## config.mk

```make
export PLATFORM = asap7
export DESIGN_NAME = l2s_loop_ctrl_flat
export DESIGN_NICKNAME = d
export VERILOG_FILES = /design/src/rtl/l2s_loop_ctrl_if.sv /design/src/rtl/l2s_loop_ctrl.sv /design/src/flat_wrapper.sv
export SDC_FILE = /design/constraint.sdc
export NUM_CORES = 1
export LEC_CHECK = 0
export ABC_AREA = 1
export BUFFER_PORTS_ARGS = -buffer_cell BUFx4_ASAP7_75t_R
export CAP_MARGIN = 20
export CORE_MARGIN = 1
export CORE_UTILIZATION = 50
export CORNER = BC
export DETAILED_ROUTE_END_ITERATION = 8
export GPL_TIMING_DRIVEN = 0
export PLACE_DENSITY = 0.88
export SLEW_MARGIN = 5
export SYNTH_ARGS = -nofsm -noshare
export SYNTH_HDL_FRONTEND = slang
export SYNTH_SLANG_ARGS = --single-unit
export TNS_END_PERCENT = 10
```

## constraint.sdc

```tcl
# times in ps, capacitances in fF
create_clock -name clk -period 180 [get_ports clk]
set_input_delay 18 -clock clk [delete_from_list [all_inputs] [get_ports clk]]
set_output_delay 18 -clock clk [all_outputs]
set_load 1 [all_outputs]
```

## src/rtl/l2s_loop_ctrl_if.sv

```systemverilog
// Bundle of the monitored-state inputs and loop-status outputs of l2s_loop_ctrl.
// The master side drives state/requests; the slave side is the loop controller.
interface l2s_loop_ctrl_if #(
    parameter int STATE_W = 7,
    parameter int LEN_W   = 8
);
    logic               loop_start;
    logic [STATE_W-1:0] state_in;
    logic               bad_in;
    logic               loop_active;
    logic               loop_closed;
    logic               done;
    logic               bad_seen;
    logic               violation;
    logic               violation_sticky;
    logic [LEN_W-1:0]   cycle_len;

    modport master (
        output loop_start,
        output state_in,
        output bad_in,
        input  loop_active,
        input  loop_closed,
        input  done,
        input  bad_seen,
        input  violation,
        input  violation_sticky,
        input  cycle_len
    );

    modport slave (
        input  loop_start,
        input  state_in,
        input  bad_in,
        output loop_active,
        output loop_closed,
        output done,
        output bad_seen,
        output violation,
        output violation_sticky,
        output cycle_len
    );
endinterface

```

## src/rtl/l2s_loop_ctrl.sv

```systemverilog
// Liveness-to-safety loop controller: snapshots a loop head, watches for the state to recur
// and flags a fair-violating lasso. Define L2S_CYCLE_LEN_EN to include the cycle_len counter.
module l2s_loop_ctrl #(
    parameter int STATE_W = 7,
    parameter int LEN_W   = 8
) (
    input  logic           clk,
    input  logic           rst,
    l2s_loop_ctrl_if.slave bus
);

    typedef enum logic [1:0] {
        ST_IDLE   = 2'd0,
        ST_TRACK  = 2'd1,
        ST_CLOSED = 2'd2
    } state_t;

    state_t             state_q, state_d;
    logic [STATE_W-1:0] snap_q, snap_d;
    logic               bad_seen_q, bad_seen_d;
    logic               sticky_q, sticky_d;
    logic               closed_s;
    logic               viol_s;

    // Loop closure and violation detection against the held snapshot
    always_comb begin
        closed_s = 1'b0;
        if ((state_q == ST_TRACK) && (bus.state_in == snap_q)) begin
            closed_s = 1'b1;
        end else begin
            closed_s = 1'b0;
        end
        // bad_in of the closing cycle itself is deliberately not part of the lasso
        viol_s = closed_s & bad_seen_q;
    end

    // Next-state and register update logic
    always_comb begin
        state_d    = state_q;
        snap_d     = snap_q;
        bad_seen_d = bad_seen_q;
        sticky_d   = sticky_q;
        case (state_q)
            ST_IDLE: begin
                if (bus.loop_start) begin
                    state_d    = ST_TRACK;
                    snap_d     = bus.state_in;
                    bad_seen_d = bus.bad_in;
                end else begin
                    state_d    = ST_IDLE;
                end
            end
            ST_TRACK: begin
                bad_seen_d = bad_seen_q | bus.bad_in;
                if (closed_s) begin
                    state_d  = ST_CLOSED;
                    sticky_d = sticky_q | viol_s;
                end else begin
                    state_d  = ST_TRACK;
                end
            end
            ST_CLOSED: begin
                state_d = ST_CLOSED;
            end
            default: begin
                state_d = ST_IDLE;
            end
        endcase
    end

    // State, snapshot and flag registers
    always_ff @(posedge clk or negedge rst) begin
        if (!rst) begin
            state_q    <= ST_IDLE;
            snap_q     <= {STATE_W{1'b0}};
            bad_seen_q <= 1'b0;
            sticky_q   <= 1'b0;
        end else begin
            state_q    <= state_d;
            snap_q     <= snap_d;
            bad_seen_q <= bad_seen_d;
            sticky_q   <= sticky_d;
        end
    end

`ifdef L2S_CYCLE_LEN_EN
    logic [LEN_W-1:0] len_q, len_d;

    function automatic logic [LEN_W-1:0] sat_inc(input logic [LEN_W-1:0] v);
        if (&v) begin
            return v;
        end else begin
            return v + LEN_W'(1);
        end
    endfunction

    // Cycle length: 1 on capture, saturating count while tracking
    always_comb begin
        len_d = len_q;
        case (state_q)
            ST_IDLE: begin
                if (bus.loop_start) begin
                    len_d = LEN_W'(1);
                end else begin
                    len_d = len_q;
                end
            end
            ST_TRACK: begin
                len_d = sat_inc(len_q);
            end
            default: begin
                len_d = len_q;
            end
        endcase
    end

    // Cycle length register
    always_ff @(posedge clk or negedge rst) begin
        if (!rst) begin
            len_q <= {LEN_W{1'b0}};
        end else begin
            len_q <= len_d;
        end
    end

    assign bus.cycle_len = len_q;
`else
    assign bus.cycle_len = {LEN_W{1'b0}};
`endif

    // Status outputs decoded from the registered state
    always_comb begin
        bus.loop_active      = 1'b0;
        bus.done             = 1'b0;
        bus.loop_closed      = closed_s;
        bus.violation        = viol_s;
        bus.bad_seen         = bad_seen_q;
        bus.violation_sticky = sticky_q;
        if (state_q == ST_TRACK) begin
            bus.loop_active = 1'b1;
        end else begin
            bus.loop_active = 1'b0;
        end
        if (state_q == ST_CLOSED) begin
            bus.done = 1'b1;
        end else begin
            bus.done = 1'b0;
        end
    end

endmodule

```

## src/flat_wrapper.sv

```systemverilog
// flat-port wrapper written by rule: the top's interface ports become plain ports
module l2s_loop_ctrl_flat 
#(
    parameter int STATE_W = 7,
    parameter int LEN_W   = 8
)
  (clk, rst, bus_loop_start, bus_state_in, bus_bad_in, bus_loop_active, bus_loop_closed, bus_done, bus_bad_seen, bus_violation, bus_violation_sticky, bus_cycle_len);
  l2s_loop_ctrl_if #(.STATE_W(STATE_W), .LEN_W(LEN_W)) bus_i ();
  input  logic clk;
  input  logic rst;
  input wire logic [$bits(bus_i.loop_start)-1:0] bus_loop_start;
  input wire logic [$bits(bus_i.state_in)-1:0] bus_state_in;
  input wire logic [$bits(bus_i.bad_in)-1:0] bus_bad_in;
  output wire logic [$bits(bus_i.loop_active)-1:0] bus_loop_active;
  output wire logic [$bits(bus_i.loop_closed)-1:0] bus_loop_closed;
  output wire logic [$bits(bus_i.done)-1:0] bus_done;
  output wire logic [$bits(bus_i.bad_seen)-1:0] bus_bad_seen;
  output wire logic [$bits(bus_i.violation)-1:0] bus_violation;
  output wire logic [$bits(bus_i.violation_sticky)-1:0] bus_violation_sticky;
  output wire logic [$bits(bus_i.cycle_len)-1:0] bus_cycle_len;
  assign bus_i.loop_start = bus_loop_start;
  assign bus_i.state_in = bus_state_in;
  assign bus_i.bad_in = bus_bad_in;
  assign bus_loop_active = bus_i.loop_active;
  assign bus_loop_closed = bus_i.loop_closed;
  assign bus_done = bus_i.done;
  assign bus_bad_seen = bus_i.bad_seen;
  assign bus_violation = bus_i.violation;
  assign bus_violation_sticky = bus_i.violation_sticky;
  assign bus_cycle_len = bus_i.cycle_len;
  l2s_loop_ctrl #(.STATE_W(STATE_W), .LEN_W(LEN_W)) u_core (.clk(clk), .rst(rst), .bus(bus_i));
endmodule
```

==> out/metrics.cfg, run 1 <==
[clocking]
cts_sinks=11
ctsRootBufferMaster=BUFx2
cts_made_buffers=3
clk_pin_slew_ps=15
clock_path_buffers=2
h-tree-depth=1
insertion_delay_ps=29
cts_tree=built

[grt]
first_global_vias=688
gr-total-overflow=0
grt_first_pass_wirelength_um=283
grt_max_degree=12
grt_use_total_pct=5.365

[pwr]
p_leak_nw=8.668
p_sw_share_pct=34.24
clockPowerShare_pct=12.8
ir_drop_mv=8.566
finalPower_uw=468.2
cellPowerDensity_mw_per_mm2=32670
seq_power_share_pct=36.7
combPwrFrac_pct=50.5
p_int_uw=307.9
power_switching_uw=160.3

[routing]
wl_um=166
drc=0
drtAntennaViolNets=0
dr_wl_m4_um=13
first_pass_iters=2
drt_iter0_drc=7
via_per_inst=4.556
wl_per_cell_um=1.099
num_vias=688
drt-m2-wl_um=66
wl_m3_um=79

[floorplanning]
ios=25
coreArea_um2=18.90
die_w_um=6.446
start_util_pct=52.31
rows=16
die_area_um2=41.55
die_y_um=6.446

[placement]
post-dp-hpwl_um=132.9
port_buffers=16
place_congestion=0.4685
dp_cells=138
dpl_cell_area_um2=13.19

[hold_path]
hold_path_end=u_core.bus.bad_seen
hp-start=bus_bad_in
min_path_type=input pin to flop
hold-path-cell-count=2

[synth]
syn-cell-area_um2=9.885
synth_comb_area_leader=simple AND/OR/NAND/NOR gates
synth_adder_area_share_pct=0
yosys_warnings=1
synthSimpleGateAreaFrac_pct=25.81
synth-xor-area-share_pct=4.867
ys_ff_latch=11
ys_types=20
synth_compound_area_share_pct=12.54
ys_seq_area_share_pct=42.18
postSynthAreaPerCell_um2=0.1354
syn_inst=73

[layout]
fin_cells=151
n_antenna_cell=0
nNetsFinal=131
postLayoutCellArea_um2=14.33
most-common-layout-cells=NOR2x1, BUFx2, BUFx4
layout_commonest_cell=NOR2x1
layout-drive-gt1-share_pct=42.02
area_growth_pct=44.99
fin_util_pct=75.85

[setup_path]
reg2reg_depth=7
rr_startpoint=u_core.snap_q[6]
reg2reg_slack_ps=26
crit_required_ps=162
rr_endpoint=u_core.state_q[0]
cp-start-kind=flop
path_common_cell=NOR2x1
critPathBufInv=2
critical-path-max-stage-delay_ps=50
critical_path.top_delay_family=simple AND/OR/NAND/NOR gates
critical_path_class=flop to primary output
critical_path.max_fanout=3
critical_path.cell_chain=INVx1 > NAND2x1 > NAND3x1 > NOR2x1 > NAND2x2 > NOR2x1 > BUFx4f
slowest_stage=DFFASRHQNx1
end_kind=primary output
cp.arrival_ps=167

[timing]
fin_crit_sh_pct=102.7
drv_slew=0
tightest_slew_ps=36.06
finalSetupViolCount=2
fin_ws_ps=-4.920
fin_crit_ps=184.9
rsz0062_at_grt=true
fin_worst_skew_ps=1.479
slew_headroom_pct=88.73
hold_violations=0
max_freq_mhz=5408

[outcome]
violations=negative setup slack
status=complete, but fails checks

[job]
drv_cap=0

flip-flops by register name, indices dropped and copies added, names as in the netlist:
| name | cells |
|---|---|
| u_core.snap_q | 7 |
| u_core.state_q | 2 |
| u_core.bus.violation_sticky | 1 |
| u_core.bus.bad_seen | 1 |
cells in the mapped netlist:
master,number,area [um^2]
BUFx2,8,0.5832
BUFx12f,1,0.2624
NAND3x1,1,0.1604
TIEHIx1,1,0.04374
OAI21x1,1,0.1166
AO21x2,3,0.3062
DFFASRHQNx1,11,4.170
AND2x4,1,0.1458
NAND2x2,1,0.1458
NOR2x1,16,1.400
AO21x1,6,0.5249
INVx2,1,0.05832
AOI22x1,1,0.1458
NAND2x1,7,0.6124
TIELOx1,1,0.04374
AO22x2,1,0.1458
INVx1,7,0.3062
BUFx6f,1,0.1458
AND3x1,1,0.08748
XOR2x2,3,0.4811
final cells by class:
type,count,area (um^2)
Clock buffer,4,0.2916
Multi-Input combinational cell,42,4.330
Tie cell,19,0.8311
Buffer,10,0.9914
Timing Repair Buffer,25,2.420
Tap cell,32,0.9331
Inverter,8,0.3645
Fill cell,96,4.564
Sequential cell,11,4.170
what timing repair did:
item | in CTS | in global routing
hold endpoints to repair | 11 | 0
hold buffers | 2 | 0
resized for setup | 2 | 1
pin swaps | 3 | 3
setup endpoints to repair | 2 | 2
setup buffers | 3 | 4
through the flow:
step | TNS (ps) | hold WS, ps | worst slack, ps
2_1_floorplan | 0 | 1.097 | 38.80
3_3_place_gp | 0 | 27.53 | 17.29
3_5_place_dp | 0 | 27.63 | 15.64
4_1_cts | -15.97 | 5.469 | -9.025
5_1_grt | -20.52 | 4.608 | -11.53
6_report | -7.470 | 5.357 | -4.920
routing by layer:
| layer | up-vias | global-route usage [%] | part of all wire (%) |
|---|---|---|---|
| M1 | 287 | - | - |
| M2 | 350 | 11.46 | 40 |
| M3 | 39 | 10.57 | 48 |
| M4 | 12 | 2.424 | 7.8 |
| M5 | 0 | 1.863 | 4.2 |
| M6 | 0 | 0 | 0 |
| M7 | - | 0 | 0 |
power groups by stage:
stage	Sequential (mW)	Combinational (mW)	Clock, mW
after global placement	0.177	0.195	0
after CTS	0.176	0.205	0.0604
after detailed placement	0.179	0.197	0
after floorplan	0.175	0.168	0
final	0.172	0.236	0.0598
after global routing	0.174	0.247	0.0632
how the worst max path moves through the flow:
stage	startpoint	end	cells after the start	slack (ps)
floorplan	u_core.state_q[1]	u_core.state_q[0]	6	39
global placement	u_core.state_q[1]	bus_violation	7	17
detailed placement	u_core.state_q[1]	bus_violation	7	16
CTS	u_core.state_q[0]	bus_violation	8	-9
global route	u_core.snap_q[6]	bus_violation	7	-12
finish	u_core.snap_q[6]	bus_violation	7	-5
kinds of logic after synthesis:
kind of cell,Yosys count
simple gates,27
buf+inv,18
compound gates,12
flops,11
xor+xnor,3
other cells,2
(Power assumes the default switching activity.)
==> run 2: changes to the inputs <==
Settings changed: BUFFER_PORTS_ARGS -buffer_cell BUFx4_ASAP7_75t_R to -buffer_cell BUFx2_ASAP7_75t_R, CORE_UTILIZATION 50 to 45, PLACE_DENSITY 0.88 to 0.84.
Clock period 180 ps to 170 ps, I/O delays scaled along.
==> out/metrics.cfg, run 2 (synthesis gave the netlist of run 1 again) <==
[grt]
grt_use_total_pct=4.868  ; -0.50 points
grt_max_degree=11  ; -1
gr-total-overflow=0  ; unchanged
first_global_vias=651  ; -5.4%
grt_first_pass_wirelength_um=269  ; -4.9%

[setup_path]
path_common_cell=NOR2x1
critical_path.max_fanout=3  ; unchanged
rr_startpoint=u_core.state_q[0]
rr_endpoint=u_core.snap_q[1]
crit_start=u_core.state_q[0]
critical_path.cell_chain=INVx2 > NAND2x2 > NOR2x1 > NAND2x1 > NOR2x1 > NAND2x2 > NOR2x1 > BUFx3
cp.arrival_ps=165  ; -2 ps
critPathCapture=bus_violation
reg2reg_depth=7  ; unchanged
reg2reg_slack_ps=15  ; -11 ps
slowest_stage=DFFASRHQNx1
crit_required_ps=153  ; -9 ps
end_kind=primary output
cp-start-kind=flop
critical-path-max-stage-delay_ps=46  ; -4 ps
critical_path_class=flop to primary output

[layout]
fin_util_pct=65.60  ; -10 points
area_growth_pct=41.45
layout-drive-gt1-share_pct=42.50  ; +0.48 points
nNetsFinal=132  ; +0.76%
layout_commonest_cell=BUFx2
most-common-layout-cells=BUFx2, NOR2x1, DFFASRHQNx1, TIEHIx1
n_antenna_cell=0  ; unchanged
postLayoutCellArea_um2=13.98  ; -2.4%
fin_cells=154  ; +2.0%
largest_register=u_core.snap_q
reg_top3=u_core.snap_q (7), u_core.state_q (2)
largest_reg_flops=7  ; unchanged

[timing]
fin_ws_ps=-12.35  ; -7.431 ps
slew_headroom_pct=90.21  ; +1.5 points
tightest_slew_ps=31.32  ; -4.741 ps
drv_slew=0  ; unchanged
fin_worst_skew_ps=1.727  ; +0.2473 ps
max_freq_mhz=5484
fin_crit_ps=182.4
fin_setup_tns_ps=-20.87  ; -13.40 ps
fin_crit_sh_pct=107.3
rsz0062_at_grt=true
hold_violations=0  ; unchanged
holdWs_ps=1.910  ; -3.447 ps
finalSetupViolCount=2  ; unchanged

[routing]
drt_iter0_drc=4  ; -3
dr_wl_m4_um=18  ; +38%
via_per_inst=4.403  ; -3.4%
drc=0  ; unchanged
num_vias=678  ; -1.5%
wl_per_cell_um=1.071  ; -2.5%
drt-m2-wl_um=59  ; -11%
wl_um=165  ; -0.60%
drtAntennaViolNets=0  ; unchanged
wl_m3_um=77  ; -2.5%
first_pass_iters=2  ; unchanged

[clocking]
cts_tree=built
cts_made_buffers=3  ; unchanged
ctsRootBufferMaster=BUFx2
insertion_delay_ps=29  ; about the same
clk_pin_slew_ps=15  ; about the same
h-tree-depth=1  ; unchanged
cts_sinks=11  ; unchanged
clock_path_buffers=2  ; unchanged

[pwr]
cellPowerDensity_mw_per_mm2=33930  ; +3.9%
combPwrFrac_pct=47.7  ; -2.8 points
p_sw_share_pct=34.86  ; +0.62 points
p_int_uw=309.0  ; +0.36%
clockPowerShare_pct=13.3  ; +0.5 points
finalPower_uw=474.4  ; +1.3%
power_switching_uw=165.4  ; +3.2%
seq_power_share_pct=39.0  ; +2.3 points
p_leak_nw=8.044  ; -7.2%
ir_drop_mv=10.63  ; +24%

[floorplanning]
rows=17  ; +1
die_area_um2=44.70  ; +7.6%
die_w_um=6.686  ; +3.7%
start_util_pct=46.37  ; -5.9 points
coreArea_um2=21.32  ; +13%
die_y_um=6.686  ; +3.7%
ios=25  ; unchanged

[placement]
dpl_cell_area_um2=12.79  ; -3.1%
place_congestion=0.4588  ; -2.1%
post-dp-hpwl_um=126.2  ; -5.0%
port_buffers=16  ; unchanged
dp_cells=140  ; +1.4%
dp_slack_ps=10.90  ; -4.744 ps

[hold_path]
min_path_type=input pin to flop

[job]
drv_cap=0  ; unchanged

[outcome]
status=complete, but fails checks
violations=negative setup slack

run 2: worst min path at each step:
| stage | slack, ps | to | from | cells after the start |
|---|---|---|---|---|
| floorplan | 0.1 | u_core.bus.bad_seen | rst | 0 |
| finish | 2 | u_core.snap_q[6] | bus_state_in[6] | 2 |
| global placement | 22 | u_core.bus.violation_sticky | rst | 1 |
| global route | 2 | u_core.snap_q[6] | bus_state_in[6] | 2 |
| detailed placement | 22 | u_core.snap_q[6] | rst | 1 |
| CTS | 2 | u_core.snap_q[6] | bus_state_in[6] | 2 |
run 2: power groups by stage:
stage	clock [mW]	combinational, mW	sequential (mW)
3_5_place_dp	0	0.201	0.188
4_1_cts	0.0641	0.216	0.186
3_3_place_gp	0	0.200	0.187
6_report	0.0632	0.226	0.185
5_1_grt	0.0664	0.236	0.188
2_1_floorplan	0	0.178	0.185
run 2: layout make-up:
cell class,instances,area (um^2)
fill,122,7.334
multi-input combinational,42,4.330
sequential,11,4.170
timing repair buffer,26,2.012
buffer,10,0.9914
tap,34,0.9914
tie,19,0.8311
inverter,8,0.3645
clock buffer,4,0.2916
run 2: per-layer routing:
| metal | vias up | part of all wire, % | track usage [%] |
|---|---|---|---|
| M7 | - | 0 | 0 |
| M3 | 33 | 47 | 9.668 |
| M6 | 0 | 0 | 0 |
| M2 | 344 | 36 | 9.515 |
| M5 | 0 | 5.5 | 2.388 |
| M4 | 12 | 11 | 2.332 |
| M1 | 289 | - | - |
run 2: repair_timing:
action | CTS | global route
pin swaps | 2 | 1
cloned | 0 | 0
setup buffers | 4 | 2
resized for setup | 3 | 0
setup endpoints to repair | 2 | 2
hold endpoints to repair | 12 | 0
hold buffers | 4 | 0
run 2: critical path: cells and delay by family, from the launching register on:
kind | cells | cell delay [ps]
AND/OR/NAND/NOR | 6 | 64
buffers and inverters | 2 | 25
flip-flops | 1 | 46
